<file path="src/rtl/vga_pkg.sv">
// vga_pkg: tile codes, map geometry and the tile-write record shared by the frame scheduler
package vga_pkg;
  localparam logic [7:0] BDR = 8'd0;
  localparam logic [7:0] SKY = 8'd1;
  localparam logic [7:0] BLK = 8'd2;
  localparam logic [7:0] GND = 8'd3;
  localparam int MAP_ROWS = 12;
  localparam int MAP_COLS = 17;
  typedef struct packed {
    logic [3:0] row;
    logic [4:0] col;
    logic [7:0] val;
  } tile_wr_t;
endpackage

</file>
<file path="src/rtl/tile_wr_fifo.sv">
// tile_wr_fifo: first-word-fall-through sync FIFO of tile writes
module tile_wr_fifo
  import vga_pkg::*;
#(
  parameter int DEPTH = 8
) (
  input  logic     vga_clock,
  input  logic     reset,
  input  logic     push,
  input  tile_wr_t din,
  input  logic     pop,
  output tile_wr_t dout,
  output logic     full,
  output logic     empty
);
  localparam int AW = $clog2(DEPTH);
  localparam int CW = AW + 1;
  tile_wr_t mem_q [DEPTH];
  logic [AW-1:0] wr_q, wr_d, rd_q, rd_d;
  logic [CW-1:0] cnt_q, cnt_d;
  logic do_push, do_pop;
  always_comb begin
    full = cnt_q == CW'(DEPTH);
    empty = cnt_q == '0;
    do_push = push && !full;
    do_pop = pop && !empty;
    wr_d = wr_q + AW'(do_push);
    rd_d = rd_q + AW'(do_pop);
    cnt_d = cnt_q + CW'(do_push) - CW'(do_pop);
    dout = mem_q[rd_q];
  end
  always_ff @(posedge vga_clock or negedge reset)
    if (!reset) begin
      wr_q <= '0;
      rd_q <= '0;
      cnt_q <= '0;
    end else begin
      wr_q <= wr_d;
      rd_q <= rd_d;
      cnt_q <= cnt_d;
    end
  always_ff @(posedge vga_clock)
    if (do_push) mem_q[wr_q] <= din;
endmodule

</file>
<file path="src/rtl/vga_frame_scheduler.sv">
// vga_frame_scheduler: commits Mario's position on vsync and drains queued tile writes during blanking
module vga_frame_scheduler
  import vga_pkg::*;
#(
  parameter int   INIT_X       = 0,
  parameter int   INIT_Y       = 0,
  parameter int   MAP_ROWS     = vga_pkg::MAP_ROWS,
  parameter int   MAP_COLS     = vga_pkg::MAP_COLS,
  parameter int   TQ_DEPTH     = 8,
  parameter int   DRAIN_MAX    = 16,
  parameter logic VSYNC_ACTIVE = 1'b0
) (
  input  logic               vga_clock,
  input  logic               reset,
  input  logic               vsync,
  input  logic               pos_valid,
  input  logic signed [31:0] pos_x,
  input  logic signed [31:0] pos_y,
  output logic               pos_ready,
  input  logic [1:0]         treq_valid,
  input  logic [1:0][3:0]    treq_row,
  input  logic [1:0][4:0]    treq_col,
  input  logic [1:0][7:0]    treq_val,
  output logic [1:0]         treq_ready,
  output logic signed [31:0] mario_x,
  output logic signed [31:0] mario_y,
  output logic               tile_we,
  output logic [3:0]         tile_row,
  output logic [4:0]         tile_col,
  output logic [7:0]         tile_val,
  output logic               frame_tick,
  output logic [15:0]        frame_count,
  output logic               range_err
);
  typedef enum logic [1:0] {IDLE, COMMIT, DRAIN, TICK} sched_state_t;
  localparam int PW = $clog2(DRAIN_MAX + 1);
  sched_state_t state_q, state_d;
  logic vs_q, rr_q, rr_d, rdy_q, err_q, err_d, we_q, we_d;
  logic signed [31:0] sx_q, sx_d, sy_q, sy_d, mx_q, mx_d, my_q, my_d;
  logic [PW-1:0] pops_q, pops_d;
  logic [15:0] fc_q, fc_d;
  tile_wr_t out_q, out_d, push_data, pop_data;
  logic vs_start, commit, pop, push, gnt, fifo_full, fifo_empty;
  logic [1:0] in_rng;
  tile_wr_fifo #(.DEPTH(TQ_DEPTH)) u_fifo (
    .vga_clock(vga_clock),
    .reset(reset),
    .push(push),
    .din(push_data),
    .pop(pop),
    .dout(pop_data),
    .full(fifo_full),
    .empty(fifo_empty)
  );
  // Out-of-range requests are still granted so a bad requester cannot stall the arbiter
  always_comb begin
    for (int i = 0; i < 2; i++)
      in_rng[i] = int'(treq_row[i]) < MAP_ROWS && int'(treq_col[i]) < MAP_COLS;
    treq_ready = fifo_full ? 2'b00 : &treq_valid ? (rr_q ? 2'b10 : 2'b01) : treq_valid;
    gnt = treq_ready[1];
    push = |treq_ready && in_rng[gnt];
    push_data = '{row: treq_row[gnt], col: treq_col[gnt], val: treq_val[gnt]};
    rr_d = rr_q ^ (&treq_valid && !fifo_full);
    err_d = err_q || (|treq_ready && !in_rng[gnt]);
    vs_start = (vsync == VSYNC_ACTIVE) && (vs_q != VSYNC_ACTIVE);
  end
  always_ff @(posedge vga_clock or negedge reset)
    if (!reset) state_q <= IDLE;
    else state_q <= state_d;
  always_comb begin
    state_d = state_q;
    case (state_q)
      IDLE:    if (vs_start) state_d = COMMIT;
      COMMIT:  state_d = DRAIN;
      DRAIN:   if (!pop) state_d = TICK;
      default: state_d = IDLE;
    endcase
  end
  always_comb begin
    commit = state_q == COMMIT;
    pop = state_q == DRAIN && !fifo_empty && pops_q < PW'(DRAIN_MAX);
    frame_tick = state_q == TICK;
  end
  // The live position takes the shadow as it stood before the commit edge
  always_comb begin
    sx_d = pos_valid ? pos_x : sx_q;
    sy_d = pos_valid ? pos_y : sy_q;
    mx_d = commit ? sx_q : mx_q;
    my_d = commit ? sy_q : my_q;
    pops_d = commit ? '0 : pops_q + PW'(pop);
    we_d = pop;
    out_d = pop ? pop_data : out_q;
    fc_d = fc_q + 16'(frame_tick);
  end
  always_ff @(posedge vga_clock or negedge reset)
    if (!reset) begin
      vs_q <= VSYNC_ACTIVE;
      rr_q <= 1'b0;
      rdy_q <= 1'b0;
      err_q <= 1'b0;
      we_q <= 1'b0;
      sx_q <= INIT_X;
      sy_q <= INIT_Y;
      mx_q <= INIT_X;
      my_q <= INIT_Y;
      pops_q <= '0;
      fc_q <= '0;
      out_q <= '0;
    end else begin
      vs_q <= vsync;
      rr_q <= rr_d;
      rdy_q <= 1'b1;
      err_q <= err_d;
      we_q <= we_d;
      sx_q <= sx_d;
      sy_q <= sy_d;
      mx_q <= mx_d;
      my_q <= my_d;
      pops_q <= pops_d;
      fc_q <= fc_d;
      out_q <= out_d;
    end
  assign pos_ready = rdy_q;
  assign mario_x = mx_q;
  assign mario_y = my_q;
  assign tile_we = we_q;
  assign tile_row = out_q.row;
  assign tile_col = out_q.col;
  assign tile_val = out_q.val;
  assign frame_count = fc_q;
  assign range_err = err_q;
endmodule

</file>
<file path="config.mk">
export PLATFORM = ihp-sg13g2
export DESIGN_NAME = vga_frame_scheduler
export DESIGN_NICKNAME = d
export VERILOG_FILES = /design/src/rtl/vga_pkg.sv /design/src/rtl/tile_wr_fifo.sv /design/src/rtl/vga_frame_scheduler.sv
export SDC_FILE = /design/constraint.sdc
export NUM_CORES = 1
export LEC_CHECK = 0
export BUFFER_PORTS_ARGS = -buffer_cell sg13g2_buf_1
export CAP_MARGIN = 20
export CORE_MARGIN = 30
export CORE_UTILIZATION = 45
export CTS_BUF_LIST = sg13g2_buf_4
export CTS_CLUSTER_DIAMETER = 200
export DETAILED_ROUTE_END_ITERATION = 10
export PLACE_DENSITY_LB_ADDON = 0.1
export SLEW_MARGIN = 0
export SYNTH_ARGS = -nofsm -noshare
export SYNTH_HDL_FRONTEND = slang
export SYNTH_SLANG_ARGS = --single-unit
</file>
<file path="constraint.sdc">
create_clock -name vga_clock -period 2.1 [get_ports vga_clock]
set_input_delay 0.21 -clock vga_clock [delete_from_list [all_inputs] [get_ports vga_clock]]
set_output_delay 0.21 -clock vga_clock [all_outputs]
set_load 0.05 [all_outputs]
</file>
<file path="ihp-sg13g2_excerpts/config.mk">
# From ihp-sg13g2/config.mk (excerpt)
# A value set with ?= is a default, which the design's own settings replace.
export DONT_USE_CELLS += \
sg13g2_lgcp_1 \
sg13g2_sighold \
sg13g2_slgcp_1 \
sg13g2_dfrbp_2
export CORE_MARGIN ?= 17.5
export PLACE_DENSITY ?= 0.65
export MIN_ROUTING_LAYER    ?= Metal2
export MAX_ROUTING_LAYER    ?= Metal5
</file>
<file path="ihp-sg13g2_excerpts/tech.lef">
# From ihp-sg13g2/lef/sg13g2_tech.lef (excerpt)
LAYER Metal2
  TYPE ROUTING ;
  DIRECTION VERTICAL ;
  PITCH 0.48 ;
  WIDTH 0.20 ;
END Metal2
LAYER Metal3
  TYPE ROUTING ;
  DIRECTION HORIZONTAL ;
  PITCH 0.42 ;
  WIDTH 0.20 ;
END Metal3
LAYER Metal4
  TYPE ROUTING ;
  DIRECTION VERTICAL ;
  PITCH 0.48 ;
  WIDTH 0.20 ;
END Metal4
LAYER Metal5
  TYPE ROUTING ;
  DIRECTION HORIZONTAL ;
  PITCH 0.42 ;
  WIDTH 0.20 ;
END Metal5
# From ihp-sg13g2/lef/sg13g2_stdcell.lef (excerpt)
SITE CoreSite
  CLASS CORE ;
  SIZE 0.48 BY 3.78 ;
END CoreSite
</file>
<file path="ihp-sg13g2_excerpts/setRC.tcl">
# From ihp-sg13g2/setRC.tcl (excerpt)
# kohm/um and pF/um, for estimates until the routed wires are extracted.
set_layer_rc -layer Metal2 -resistance 2.53519E-03 -capacitance 1.69121E-04
set_layer_rc -layer Metal3 -resistance 1.54329E-03 -capacitance 1.82832E-04
set_layer_rc -layer Metal4 -resistance 6.31424E-04 -capacitance 1.66454E-04
set_layer_rc -layer Metal5 -resistance 6.84051E-04 -capacitance 8.57431E-05
set_wire_rc -signal -resistance 2.07259E-03 -capacitance 1.73072E-04
set_wire_rc -clock -resistance 2.48603E-03 -capacitance 1.44812E-04
</file>
<file path="ihp-sg13g2_excerpts/cells.lib">
/* Excerpt of the cell library that the flow read, with its values unchanged. It holds, for a
   selection of cell families, the type with the most instances after synthesis of the first run.
   Some cells of the worst setup path after layout of the first run are included. Delay tables are
   given for some arcs of that path, cut to the rows and columns near its slews and loads. Where
   several tables fit an arc's edges, the slowest sets its delay; tables that set no delay on this
   path are left out. The other tables are samples, cut to their first index points. Everything else
   is left out. */
/* ihp-sg13g2/lib/sg13g2_stdcell_typ_1p20V_25C.lib */
library (sg13g2_stdcell_typ_1p20V_25C) {
  delay_model : table_lookup;
  capacitive_load_unit (1,pf);
  leakage_power_unit : "1pW";
  time_unit : "1ns";
  voltage_unit : "1V";
  nom_temperature : 25;
  nom_voltage : 1.2;
  operating_conditions (sg13g2_stdcell_typ_1p20V_25C) {
    process : 1;
    temperature : 25;
    voltage : 1.2;
  }
  power_lut_template (POWER_7x7ds1) {
    variable_1 : input_transition_time;
    variable_2 : total_output_net_capacitance;
  }
  lu_table_template (TIMING_DELAY_7x7ds1) {
    variable_1 : input_net_transition;
    variable_2 : total_output_net_capacitance;
  }
  power_lut_template (passive_POWER_7x1ds1) {
    variable_1 : input_transition_time;
  }
  cell (sg13g2_a221oi_1) {
    area : 14.5152;
    pin (Y) {
      direction : "output";
      function : "!((A1*A2)+(B1*B2)+C1)";
      timing () {
        related_pin : "B1";
        timing_sense : negative_unate;
        timing_type : combinational;
        when : "(A1 * !A2 * B2 * !C1)";
        cell_rise (TIMING_DELAY_7x7ds1) {
          index_1 ("0.0966, 0.174");
          index_2 ("0.001, 0.0234");
          values ( \
            "0.122105, 0.32595", \
            "0.141586, 0.351917" \
          );
        }
      }
    }
    pin (A1) {
      direction : "input";
      capacitance : 0.00296655;
    }
    pin (A2) {
      direction : "input";
      capacitance : 0.00300247;
    }
    pin (B1) {
      direction : "input";
      capacitance : 0.00292453;
    }
    pin (B2) {
      direction : "input";
      capacitance : 0.00302059;
    }
    pin (C1) {
      direction : "input";
      capacitance : 0.0028559;
    }
  }
  cell (sg13g2_buf_1) {
    area : 7.2576;
    cell_leakage_power : 110.317;
    pin (X) {
      direction : "output";
      function : "A";
      timing () {
        related_pin : "A";
        timing_sense : positive_unate;
        timing_type : combinational;
        cell_rise (TIMING_DELAY_7x7ds1) {
          index_1 ("0.174, 0.3294");
          index_2 ("0.0234, 0.039");
          values ( \
            "0.170779, 0.214343", \
            "0.202704, 0.246186" \
          );
        }
      }
    }
    pin (A) {
      direction : "input";
      capacitance : 0.00226339;
    }
  }
  cell (sg13g2_buf_2) {
    area : 9.072;
    pin (X) {
      direction : "output";
      function : "A";
      timing () {
        related_pin : "A";
        timing_sense : positive_unate;
        timing_type : combinational;
        cell_rise (TIMING_DELAY_7x7ds1) {
          index_1 ("0.0966, 0.174, 0.3294");
          index_2 ("0.0468, 0.078");
          values ( \
            "0.164723, 0.20844", \
            "0.190429, 0.234213", \
            "0.229717, 0.272788" \
          );
        }
      }
    }
    pin (A) {
      direction : "input";
      capacitance : 0.00261926;
    }
  }
  cell (sg13g2_dfrbpq_1) {
    area : 48.9888;
    cell_leakage_power : 510.516;
    pin (Q) {
      direction : "output";
      function : "IQ";
      timing () {
        related_pin : "CLK";
        timing_sense : non_unate;
        timing_type : rising_edge;
        cell_rise (TIMING_DELAY_7x7ds1) {
          index_1 ("0.0186, 0.0966");
          index_2 ("0.0234, 0.039, 0.0648");
          values ( \
            "0.221556, 0.264872, 0.336742", \
            "0.259702, 0.303134, 0.374646" \
          );
        }
      }
    }
    pin (CLK) {
      direction : "input";
      capacitance : 0.00276968;
      internal_power () {
        rise_power (passive_POWER_7x1ds1) {
          index_1 ("0.0186, 0.0966");
          values ( \
            "0.0110468, 0.0106605" \
          );
        }
      }
    }
    pin (D) {
      direction : "input";
      capacitance : 0.00141962;
    }
    pin (RESET_B) {
      direction : "input";
      capacitance : 0.00508666;
    }
    ff (IQ,IQN) {
      clear : "RESET_B'";
      clocked_on : "CLK";
      next_state : "D";
    }
  }
  cell (sg13g2_mux2_1) {
    area : 18.144;
    cell_leakage_power : 246.339;
    pin (X) {
      direction : "output";
      function : "(!S*A0)+(S*A1)";
      internal_power () {
        related_pin : "S";
        rise_power (POWER_7x7ds1) {
          index_1 ("0.0186, 0.0966, 0.174");
          index_2 ("0.001, 0.0234, 0.039");
          values ( \
            "0.00907677, 0.00945737, 0.00948487", \
            "0.00898543, 0.00934673, 0.00940513", \
            "0.00895423, 0.00924473, 0.00930633" \
          );
        }
      }
    }
    pin (A0) {
      direction : "input";
      capacitance : 0.00278055;
    }
    pin (A1) {
      direction : "input";
      capacitance : 0.00288461;
    }
    pin (S) {
      direction : "input";
      capacitance : 0.00505031;
    }
  }
  cell (sg13g2_nor2_1) {
    area : 7.2576;
    pin (Y) {
      direction : "output";
      function : "!(A+B)";
      timing () {
        related_pin : "A";
        timing_sense : negative_unate;
        timing_type : combinational;
        cell_fall (TIMING_DELAY_7x7ds1) {
          index_1 ("0.0966, 0.174");
          index_2 ("0.0234, 0.039, 0.0648");
          values ( \
            "0.123247, 0.160424, 0.218452", \
            "0.158645, 0.202051, 0.265063" \
          );
        }
      }
    }
    pin (A) {
      direction : "input";
      capacitance : 0.00304068;
    }
    pin (B) {
      direction : "input";
      capacitance : 0.00291906;
    }
  }
}
</file>
After elaboration in Yosys (flattened, before gate mapping)
Memories as Yosys holds them, arrays and structs flattened. A register that Yosys moved wholly into a read port is not among the register bits.
Index checks and enable logic that the tools add are counted.
Word-level totals
  bits in registers: 166
  bits in writable memories: 136
  input bits: 104
  output and inout bits: 103
  word-level logic and storage cells: 73
  memories kept: 1
Cells by class
  $add $sub $neg: 6
  order comparisons: 6
  eq/ne operators: 6
  multiplexer cells: 17
  bitwise logic cells: 2
  reduce and logical (&&, ||, !) cells: 20
Memories
  u_fifo.mem_q: depth 8, width 17, rd ports 1, clocked after memory_dff 1, wr ports 1, RTL line tile_wr_fifo.sv:18  | tile_wr_t mem_q [DEPTH];
Operators with widths (number)
  adder 16 x 1 -> 16 bit: 1
  two-way mux 8 bit: 2
  < comparator 5 bit, second input constant: 3
  two-way mux 5 bit: 3
  logical AND 1 bit: 10
  two-way mux 2 bit: 5
  < comparator 4 bit, second input constant: 2
  two-way mux 4 bit: 2
  adder 3 x 1 -> 3 bit: 2
  one-hot mux 2 bit (3 select lines): 1
  adder 5 x 1 -> 5 bit: 1
  adder 4 x 1 -> 4 bit: 1
  == test 2 bit, second input constant: 2
  == test 4 bit, second input constant: 1
  zero test 1 bit: 4
  zero test 4 bit: 1
  two-way mux 1 bit: 4
  != test 2 bit, second input constant: 2
  AND reduction 2 bit: 2
  subtractor 4 x 1 -> 4 bit: 1
  == test 2 x 1 -> 1 bit, second input constant: 1
  zero test 2 bit: 1
  < comparator 1 x 2 -> 1 bit, second input constant: 1
  OR reduction 2 bit: 1
  3 further kinds: 3

Longest topological paths before layout
Gate-level depths: netlist of the first run.
  depth in word-level cells: 9
  mapped depth: 10
  gate-level depth less buffers: 6

Hierarchy
Synthesis of the first run repeated with hierarchy kept, for this count alone.
Second synthesis, totals
  cell total of the unflattened synthesis: 877
  area total of the unflattened synthesis: 25171.1 µm²
By module, submodules not included
  tile_wr_fifo: instances 1, cells an instance 442, area each 12755.2 µm², seq. area each 7152.4 µm²
  vga_frame_scheduler: instances 1, cells an instance 435, area each 12415.9 µm², seq. area each 8475.1 µm²

Least setup slack after synthesis of the first run
OpenSTA, ideal clock, no wires.
  path kind: reg-to-reg
  start: register u_fifo.cnt_q[1]
  end: memory u_fifo.mem_q[1][10] (netlist name)
  library setup time: 0.122 ns
  arrival: 1.823 ns
  required time: 1.978 ns
  path slack: 0.155 ns
  stages on the path, launching flop included: 10
  path buffers: 3
  clock period less this slack: 1.945 ns
  cell sequence: dfrbpq_1 buf_8 nor2_1 a221oi_1 nand2_1 nand2_2 and4_1 buf_2 buf_4 mux2_1
On the way
  elaborated cells between the ends (all ways): 12
  classes of those cells: eq/ne: 1; mux: 7; reduce/logical: 4
RTL lines
  start: declaration: RTL line tile_wr_fifo.sv:20  | logic [CW-1:0] cnt_q, cnt_d;
  start signal: assignment: RTL line tile_wr_fifo.sv:40  | cnt_q <= cnt_d;
  == test 4 bit: RTL line tile_wr_fifo.sv:23  | full = cnt_q == CW'(DEPTH);
  two-way mux 2 bit: RTL line vga_frame_scheduler.sv:59  | treq_ready = fifo_full ? 2'b00 : &treq_valid ? (rr_q ? 2'b10 : 2'b01) : treq_valid;
  net treq_ready[0]: RTL line vga_frame_scheduler.sv:24  | output logic [1:0] treq_ready,
  OR reduction 2 bit: RTL line vga_frame_scheduler.sv:61  | push = |treq_ready && in_rng[gnt];
  logical AND 1 bit: RTL line vga_frame_scheduler.sv:61
  logical AND 1 bit: RTL line tile_wr_fifo.sv:25  | do_push = push && !full;
  two-way mux 1 bit: RTL line tile_wr_fifo.sv:43  | if (do_push) mem_q[wr_q] <= din;
  two-way mux 1 bit (implied by the code): RTL line tile_wr_fifo.sv:43
  end: declaration: RTL line tile_wr_fifo.sv:18
The timed path passes the listed nets, and every way through them passes these cells. The select of a mux whose other input is x is not followed.

Final worst setup path of the first run
  start: register u_fifo.cnt_q[1]
  end: output port treq_ready[1]
On the way
  cells in the longest elaborated chain, start to end: 2
Ends and longest elaborated chain (RTL line)
  == test 4 bit: tile_wr_fifo.sv:23
  two-way mux 2 bit: vga_frame_scheduler.sv:59
  end: declaration: vga_frame_scheduler.sv:24
No other way between the ends.

The excerpt's cells in the synthesized netlist of the first run
Instances and area
  dfrbpq_1: number 319, area 15627.4 µm²
  mux2_1: number 281, area 5098.5 µm²
  buf_1: number 56, area 406.4 µm²
  nor2_1: number 29, area 210.5 µm²
  buf_2: number 11, area 99.8 µm²
  a221oi_1: number 3, area 43.5 µm²
  other types (25): number 213, area 3171.4 µm²
  total: number 912, area 24657.5 µm²

Worst setup path after layout of the first run, arc by arc
With extracted wires. A load is pins plus wire; the timer also models wire resistance, so a delay can differ from the table's value at that load.
Launch
  path kind: reg-to-output
  clock arrival at the launching flip-flop: 0.3899 ns
Arc by arc
  dfrbpq_1: pins CLK -> Q, edges rise -> rise, input wire delay 0.0000 ns, input transition 0.0560 ns, load 0.0316 pF, arc delay 0.2622 ns, output arrival 0.6521 ns
  nor2_1: pins A -> Y, edges rise -> fall, input wire delay 0.0008 ns, input transition 0.1338 ns, load 0.0273 pF, arc delay 0.1502 ns, output arrival 0.8031 ns
  a221oi_1: pins B1 -> Y, edges fall -> rise, input wire delay 0.0003 ns, input transition 0.1106 ns, load 0.0148 pF, arc delay 0.2515 ns, output arrival 1.0549 ns
  buf_1: pins A -> X, edges rise -> rise, input wire delay 0.0004 ns, input transition 0.2426 ns, load 0.0271 pF, arc delay 0.1952 ns, output arrival 1.2504 ns
  buf_2: pins A -> X, edges rise -> rise, input wire delay 0.0002 ns, input transition 0.1176 ns, load 0.0739 pF, arc delay 0.2084 ns, output arrival 1.4590 ns
  buf_2: pins A -> X, edges rise -> rise, input wire delay 0.0027 ns, input transition 0.1569 ns, load 0.0538 pF, arc delay 0.1939 ns, output arrival 1.6556 ns
End of the path
  arrival: 1.6567 ns
  required time: 1.8900 ns
  path slack: 0.2333 ns

==> results of run 1 <==
[kinds of logic after synthesis]
| family | count (synthesis) | share of synthesized area (%) |
|---|---|---|
| AND/OR/NAND/NOR | 111 | 4.01 |
| AO/OA/AOI/OAI | 50 | 1.93 |
| multiplexers | 315 | 25.9 |
| flip-flops | 319 | 63.4 |
| buffers and inverters | 88 | 3.07 |
| other | 1 | 0.0294 |
| XOR/XNOR | 28 | 1.65 |
[layer usage]
layer / routed length, um / part of all wire (%) / up-vias / global-route usage (%)
Metal5: 0 / 0 / - / 0
Metal4: 118 / 0.25 / 0 / 0.0149
Metal3: 22700 / 49 / 36 / 12.3
Metal2: 23700 / 51 / 3702 / 15.7
Metal1: - / - / 4362 / -
[power by group]
group	switching (mW)	total (mW)	internal [mW]
Sequential	0.866	12.2	11.4
Clock	1.29	2.16	0.865
Combinational	3.23	6.12	2.89
[cells in the final DEF, fill, tap and decap left out, types with 5 or more instances in the layout]
cell type / count
dlygate4sd3_1: 59
nor2b_1: 21
nand3_1: 13
nand2_1: 15
xor2_1: 9
nand2b_1: 6
nand4_1: 8
mux4_1: 34
tiehi: 137
mux2_1: 281
buf_4: 49
nor2_1: 29
buf_2: 15
dfrbpq_1: 319
buf_1: 298
inv_1: 11
o21ai_1: 5
xnor2_1: 19
a21oi_1: 38
[critical path: stages, from the launching register on]
cell	delay [ps]
dfrbpq_1	260
nor2_1	150
a221oi_1	250
buf_1	200
buf_2	210
buf_2	190
[cell type report]
cell class | count | area, um2
Sequential cell | 319 | 15600
Fill cell | 2801 | 24900
Clock inverter | 1 | 5.44
Tie cell | 137 | 994
Multi-Input combinational cell | 504 | 8270
Inverter | 10 | 54.4
Timing Repair Buffer | 375 | 3330
Clock buffer | 49 | 711
[stage by stage]
step / area [um2] / hold WS [ps] / utilization [%] / power [mW] / cells
3_3_place_gp: 27300 / 275 / 50.6 / 18.4 / 1284
6_report: 29000 / 40.1 / 53.8 / 20.5 / 1395
4_1_cts: 28800 / 1.55 / 53.5 / 20.7 / 1384
3_5_place_dp: 27300 / 279 / 50.6 / 18.5 / 1284
5_1_grt: 29000 / 2.64 / 53.8 / 21.4 / 1395
2_1_floorplan: 25600 / 242 / - / 16.9 / 1048
[worst paths after layout]
check / start / to
worst max-delay path: u_fifo.cnt_q[1] / treq_ready[1]
worst min-delay path: pos_x[13] / sx_q[13]
worst max register to register: u_fifo.cnt_q[1] / u_fifo.mem_q[3][4]
worst min register to register: frame_count[15] / frame_count[15]
max in group asynchronous: reset / tile_val[0]
min in group asynchronous: reset / mario_x[23]
[sequential cells by signal, summed over array words and instances, names as in the netlist, 2 cells and up]
register,count
state_q,2
mario_y,32
tile_val,8
tile_col,5
sy_q,32
sx_q,32
u_fifo.rd_q,3
tile_row,4
pops_q,5
frame_count,16
u_fifo.cnt_q,4
mario_x,32
u_fifo.mem_q,136
u_fifo.wr_q,3
[repair_timing]
action,in CTS,in global routing
endpoints found under the hold margin,50,9
pin swaps,0,0
endpoints found under the setup margin,1,9
gates resized for setup,1,1
hold buffers,50,9
setup buffers,0,2
==> results.cfg, run 1 <==
[placed_design]
gp_congestion = 0.544
io_buffers = 206
dpl.hpwl_um = 35200
dp_slack_ps = 112

[cells_and_area]
syn2layout_area_growth_pct = 17.6
layout.nets = 1500
drive_gt1_share_pct = 4.95
diodes = 0

[floorplan]
die_area_um2 = 86500
taps = 0
num_rows = 61
chipWidth_um = 294
fp.dieH_um = 294
core_um2 = 53900
io_pins = 207
initial_core_util_pct = 45.7

[timing]
worst_pin_slew_ps = 378
finalSetupViolations = 0
setup_tns_ps = 0
slew_violations = 0
fin_crit_sh_pct = 88.9
slew_headroom_pct = 84.9
rsz0062_at_grt = no
fmax_mhz = 536
finalClockSkew_ps = 14.8
drv_fanout = 0
hold_viol = 0
layout_min_cycle_time_ps = 1870
layout_setup_ws_ps = 233

[status]
status = finished clean

[setup_path]
worst_setup_path_end_kind = primary output
crit_type = register to primary output
worstPathMaxFanout = 8
reg2reg_slack_ps = 270
cp-start-kind = register
reg2reg_depth = 8
critical_path_required_ps = 1890
crit_arrival_ps = 1660

[clock_tree]
clkTransAtPathRegs_ps = 60
cts_tree = done
clkSinkCount = 319
cts_buffers = 49
cts-htree-levels = 3
cts_buffer_depth = 3
cts_root_buf = buf_4
clock_latency_ps = 390

[synthesis]
synth_ff_type = dfrbpq_1
ys_ff_latch = 319
synthCells = 912
synth_most_common_cell = dfrbpq_1
synthTopCellsByArea = dfrbpq_1 63%, mux2_1 21%, mux4_1 5.3%
avgSynthCellArea_um2 = 27.0
ys_seq_area_share_pct = 63.4
synth_cell_types = 31
netlist.area_leader.share_pct = 63.4
synth_area_um2 = 24700
yosysTopAreaCell = dfrbpq_1
synth_commonest_cells = 319 x dfrbpq_1, 281 x mux2_1, 56 x buf_1
synth_warnings = 1

[global_routing]
grt_max_degree = 9
grt_remaining_overflow = 0
antenna_found_initial = 0
first_global_vias = 9215
grt.total_usage_pct = 6.93
grt_pass1_wl_um = 68600

[routing]
postRouteWirelength_um = 46500
post_drt_via_cell_ratio = 5.81
drt_iter0_drc = 218
drc_errors = 0
dr.pass1.iters = 4
num_vias = 8100
ant_nets = 0
wl_per_cell_um = 33.3

[power]
power.density_nw_per_um2 = 708
ir_drop_uv = 5130
leakagePower_nw = 1740

[worst_hold_path]
min_path_cells = 2
hp-class = primary input to register

[run]
drv_cap = 0
Note: power is estimated with default switching activity, not from simulation.
==> inputs of run 2 (changes only) <==
--- a/config.mk
+++ b/config.mk
@@ -5,13 +5,14 @@
 export SDC_FILE = /design/constraint.sdc
 export NUM_CORES = 1
 export LEC_CHECK = 0
-export BUFFER_PORTS_ARGS = -buffer_cell sg13g2_buf_1
+export BUFFER_PORTS_ARGS = -buffer_cell sg13g2_buf_2
 export CAP_MARGIN = 20
 export CORE_MARGIN = 30
 export CORE_UTILIZATION = 45
 export CTS_BUF_LIST = sg13g2_buf_4
 export CTS_CLUSTER_DIAMETER = 200
 export DETAILED_ROUTE_END_ITERATION = 10
+export GPL_ROUTABILITY_DRIVEN = 1
 export PLACE_DENSITY_LB_ADDON = 0.1
 export SLEW_MARGIN = 0
 export SYNTH_ARGS = -nofsm -noshare
==> results.cfg, run 2 (synthesis results as in run 1) <==
[global_routing]
grt.total_usage_pct = 6.93
grt_max_degree = 9
grt_remaining_overflow = 0
first_global_vias = 9008
antenna_found_initial = 0
grt_pass1_wl_um = 68500

[cells_and_area]
layout_common_cells = 319 x dfrbpq_1, 281 x mux2_1, 217 x buf_2
syn2layout_area_growth_pct = 19.4
diodes = 0
drive_gt1_share_pct = 19.6
stdcell_count = 1396
largest_reg_flops = 136
final_common_cell = dfrbpq_1
max_flop_register = u_fifo.mem_q
layout.nets = 1501

[timing]
rsz0062_at_grt = no
drv_fanout = 0
finalSetupViolations = 0
hold_viol = 0
finalClockSkew_ps = 18.7
slew_violations = 0
slew_headroom_pct = 85.8
fmax_mhz = 534
setup_tns_ps = 0
fin_crit_sh_pct = 89.2
worst_pin_slew_ps = 356
layout_setup_ws_ps = 228
layout_min_cycle_time_ps = 1870

[floorplan]
chipWidth_um = 294
fp.dieH_um = 294
num_rows = 61
core_um2 = 53900
io_pins = 207
die_area_um2 = 86500
taps = 0
initial_core_util_pct = 45.7

[routing]
dr.pass1.iters = 4
drc_errors = 0
wl_per_cell_um = 33.5
num_vias = 8125
post_drt_via_cell_ratio = 5.82
postRouteWirelength_um = 46800
ant_nets = 0
drt_iter0_drc = 270

[placed_design]
gp_congestion = 0.552
dpl.hpwl_um = 35400
dpl.cell_count = 1280
dp_slack_ps = 152
io_buffers = 206

[power]
power.density_nw_per_um2 = 705
p_int_mw = 15.3
swShare_pct = 26.1
ir_drop_uv = 11500
power.net_switching_mw = 5.41
pwr-share-seq_pct = 59.0
p_clk_share_pct = 10.4
combPwrFrac_pct = 30.6
leakagePower_nw = 1740
power_mw = 20.7

[clock_tree]
cts_buffers = 49
clkSinkCount = 319
clock_latency_ps = 390
cts-htree-levels = 3
clkTransAtPathRegs_ps = 60
cts_root_buf = buf_4
cts_buffer_depth = 3
cts_tree = done
cts_setup_buffers = 0

[run]
drv_cap = 0

[setup_path]
cp-start-kind = register
worstPathMaxFanout = 8
crit_type = register to register
worst_setup_path_end_kind = register
crit_arrival_ps = 2140
critical_path_required_ps = 2360

[worst_hold_path]
hp-class = primary input to register

[status]
status = finished clean
run 2: cell types whose count changed in the layout (fill, tap and decap cells not counted), sizes merged:
cell | previous run | this run
dlygate4sd3 | 59 | 66
buf | 365 | 359
run 2: power groups by stage:
stage	Combinational (mW)	Clock [mW]	Sequential, mW
floorplan	3.54	0	13.4
global placement	6.30	0	12.4
global route	6.80	2.42	12.4
detailed placement	6.33	0	12.4
finish	6.34	2.16	12.2
CTS	6.42	2.21	12.3
run 2: area by class of cell:
class | count | area, um2
clock inverter | 1 | 5.44
fill | 2715 | 24500
inverter | 10 | 54.4
tie | 137 | 994
clock buffer | 49 | 711
multi-input combinational | 504 | 8270
timing repair buffer | 376 | 3780
sequential | 319 | 15600
run 2: critical path, cell delays in order, from the launching register on:
cell and delay [ps]:
dfrbpq_1 270, nor2_1 150, a221oi_1 230, nand3_1 230, nand2_2 110, buf_1 170
nand3_1 230, buf_2 220, mux2_1 160
run 2: stage by stage:
step	utilization (%)	hold slack (ps)	cell area (um2)
after floorplan	-	242	25600
after global placement	51.3	276	27600
after detailed placement	51.3	279	27600
after CTS	54.0	0.139	29100
after global routing	54.6	2.40	29400
final	54.6	46.9	29400
run 2: metal layers:
layer	GRT usage (%)	vias to the layer above	routed length (um)
Metal5	0	-	0
Metal3	12.3	26	23000
Metal2	15.7	3741	23600
Metal1	-	4358	-
Metal4	0	0	153
run 2: final timing paths:
path	startpoint	to	slack (ps)	depth (start not counted)
max	u_fifo.cnt_q[1]	u_fifo.mem_q[4][4]	230	8
min	treq_valid[0]	rr_q	50	3
max reg2reg	u_fifo.cnt_q[1]	u_fifo.mem_q[4][4]	230	8
min reg2reg	range_err	range_err	290	2
max in group asynchronous	reset	sx_q[13]	1330	4
min in group asynchronous	reset	sy_q[24]	270	2
run 2: repair_timing:
action                                  in CTS  in global routing
endpoints found under the setup margin       0                  8
hold endpoints to repair                    47                 19
hold buffers                                47                 19
resized for setup                            0                  2
==> inputs of run 3 (changes only) <==
--- a/config.mk
+++ b/config.mk
@@ -5,15 +5,16 @@
 export SDC_FILE = /design/constraint.sdc
 export NUM_CORES = 1
 export LEC_CHECK = 0
-export BUFFER_PORTS_ARGS = -buffer_cell sg13g2_buf_2
 export CAP_MARGIN = 20
 export CORE_MARGIN = 30
 export CORE_UTILIZATION = 45
 export CTS_BUF_LIST = sg13g2_buf_4
 export CTS_CLUSTER_DIAMETER = 200
 export DETAILED_ROUTE_END_ITERATION = 10
+export DONT_BUFFER_PORTS = 1
 export GPL_ROUTABILITY_DRIVEN = 1
 export PLACE_DENSITY_LB_ADDON = 0.1
+export SKIP_CTS_REPAIR_TIMING = 1
 export SLEW_MARGIN = 0
 export SYNTH_ARGS = -nofsm -noshare
 export SYNTH_HDL_FRONTEND = slang
==> results.cfg, run 3 (synthesis results as in run 1) <==
[status]
status = complete, but fails checks
violations = hold timing

[placed_design]
dpl.hpwl_um = 31700
dp_slack_ps = 268
gp_congestion = 0.546
io_buffers = 0

[setup_path]
worstPathMaxFanout = 8
critPathMaxStageDelay_ps = 270
crit_arrival_ps = 2110
cpMaxStageDelayCell = dfrbpq_1
cpMostUsedCell = buf_1
worst_setup_path_end_kind = register
critical_path_required_ps = 2370
crit_type = register to register
crit_path_cell_trace = nor2_1 > buf_1 > a221oi_1 > nand2_1 > nand2_2 > buf_1 > and4_1 > buf_2 > mux2_1
reg2reg_slack_ps = 260
cp-start-kind = register

[floorplan]
fp.dieH_um = 294
die_area_um2 = 86500
chipWidth_um = 294
taps = 0
io_pins = 207
core_um2 = 53900
initial_core_util_pct = 45.7
num_rows = 61

[cells_and_area]
syn2layout_area_growth_pct = 11.6
utilization_pct = 51.0
drive_gt1_share_pct = 5.29
diodes = 0
layout_common_cells = 319 x dfrbpq_1, 281 x mux2_1, 137 x tiehi
final_common_cell = dfrbpq_1
largest_reg_flops = 136
max_flop_register = u_fifo.mem_q
layout.nets = 1276

[routing]
drt_iter0_drc = 371
drc_errors = 0
wl_per_cell_um = 37.9
postRouteWirelength_um = 44400
num_vias = 7308
dr.pass1.iters = 4
post_drt_via_cell_ratio = 6.24
ant_nets = 0

[global_routing]
grt_max_degree = 184
grt_pass1_wl_um = 62900
antenna_found_initial = 0
first_global_vias = 7788
grt_remaining_overflow = 0
grt.total_usage_pct = 6.47

[timing]
rsz0062_at_grt = no
finalClockSkew_ps = 16.4
fin_hold_ws_ps = -54.7
drv_fanout = 0
setup_tns_ps = 0
fmax_mhz = 543
worst_pin_slew_ps = 502
finalSetupViolations = 0
layout_setup_ws_ps = 258
hold_viol = 54
slew_violations = 0
slew_headroom_pct = 80.0
fin_crit_sh_pct = 87.7
layout_min_cycle_time_ps = 1840

[clock_tree]
cts_tree = done
clock_latency_ps = 390
cts_buffer_depth = 3
cts_root_buf = buf_4
clkTransAtPathRegs_ps = 60
cts-htree-levels = 3
clkSinkCount = 319
cts_buffers = 49

[power]
p_int_mw = 14.9
power.net_switching_mw = 5.17
ir_drop_uv = 5840
combPwrFrac_pct = 20.9
swShare_pct = 25.8
power.density_nw_per_um2 = 729
p_clk_share_pct = 10.8
leakagePower_nw = 1830
pwr-share-seq_pct = 68.3

[worst_hold_path]
hp-class = primary input to async pin

[run]
drv_cap = 0
## run 3: cell types whose count changed in the layout (fill, tap and decap cells not counted)
cell,change
buf_1,-27
buf_8,-1
dlygate4sd3_1,+14
buf_4,-4
buf_2,-207
## run 3: worst max-delay path, delay by kind of cell, from the launching register on
family | cells | cell delay (ps)
muxes | 1 | 200
and+or+nand+nor | 4 | 580
DFF | 1 | 270
AOI/OAI and AO/OA | 1 | 210
buffers and inverters | 3 | 480
## run 3: path summary, 6_finish.rpt
| kind | from | cells after the start | to |
|---|---|---|---|
| worst max register to register | u_fifo.cnt_q[1] | 9 | u_fifo.mem_q[7][12] |
| min in group vga_clock | pos_valid | 1 | sy_q[2] |
| worst max-delay path | u_fifo.cnt_q[1] | 9 | u_fifo.mem_q[7][12] |
| max in group asynchronous | reset | 1 | mario_x[19] |
| worst min-delay path | reset | 0 | mario_x[20] |
| worst min register to register | sx_q[15] | 1 | mario_x[15] |
## run 3: per-layer routing
layer,vias to the layer above,track usage [%],routed length [um]
Metal1,3921,-,-
Metal2,3361,14.8,22500
Metal3,26,11.4,21600
Metal4,0,0,356
Metal5,-,0,0
## run 3: power groups by stage
stage,Clock [mW],Sequential [mW],Combinational (mW)
2_1_floorplan,0,13.4,3.54
3_3_place_gp,0,13.9,4.07
3_5_place_dp,0,13.9,4.10
4_1_cts,2.24,13.8,4.13
5_1_grt,2.46,14.0,4.57
6_report,2.17,13.7,4.18
## run 3: final cells by class
type	count	area [um2]
clock buffers	49	711
inverters	10	54.4
fillers	2802	26400
flip-flops and latches	319	15600
multi-input cells	504	8270
tie cells	137	994
clock inverters	1	5.44
repair buffers	151	1860
## run 3: per-stage QoR
| step | cell area [um2] | total power [mW] | hold WS, ps | cells |
|---|---|---|---|---|
| after floorplan | 25600 | 16.9 | 242 | 1048 |
| after global placement | 25500 | 18.0 | 246 | 1041 |
| after detailed placement | 25500 | 18.0 | 246 | 1041 |
| after CTS | 26200 | 20.2 | -174 | 1091 |
| after global routing | 27500 | 21.0 | -44.8 | 1171 |
| final | 27500 | 20.0 | -54.7 | 1171 |
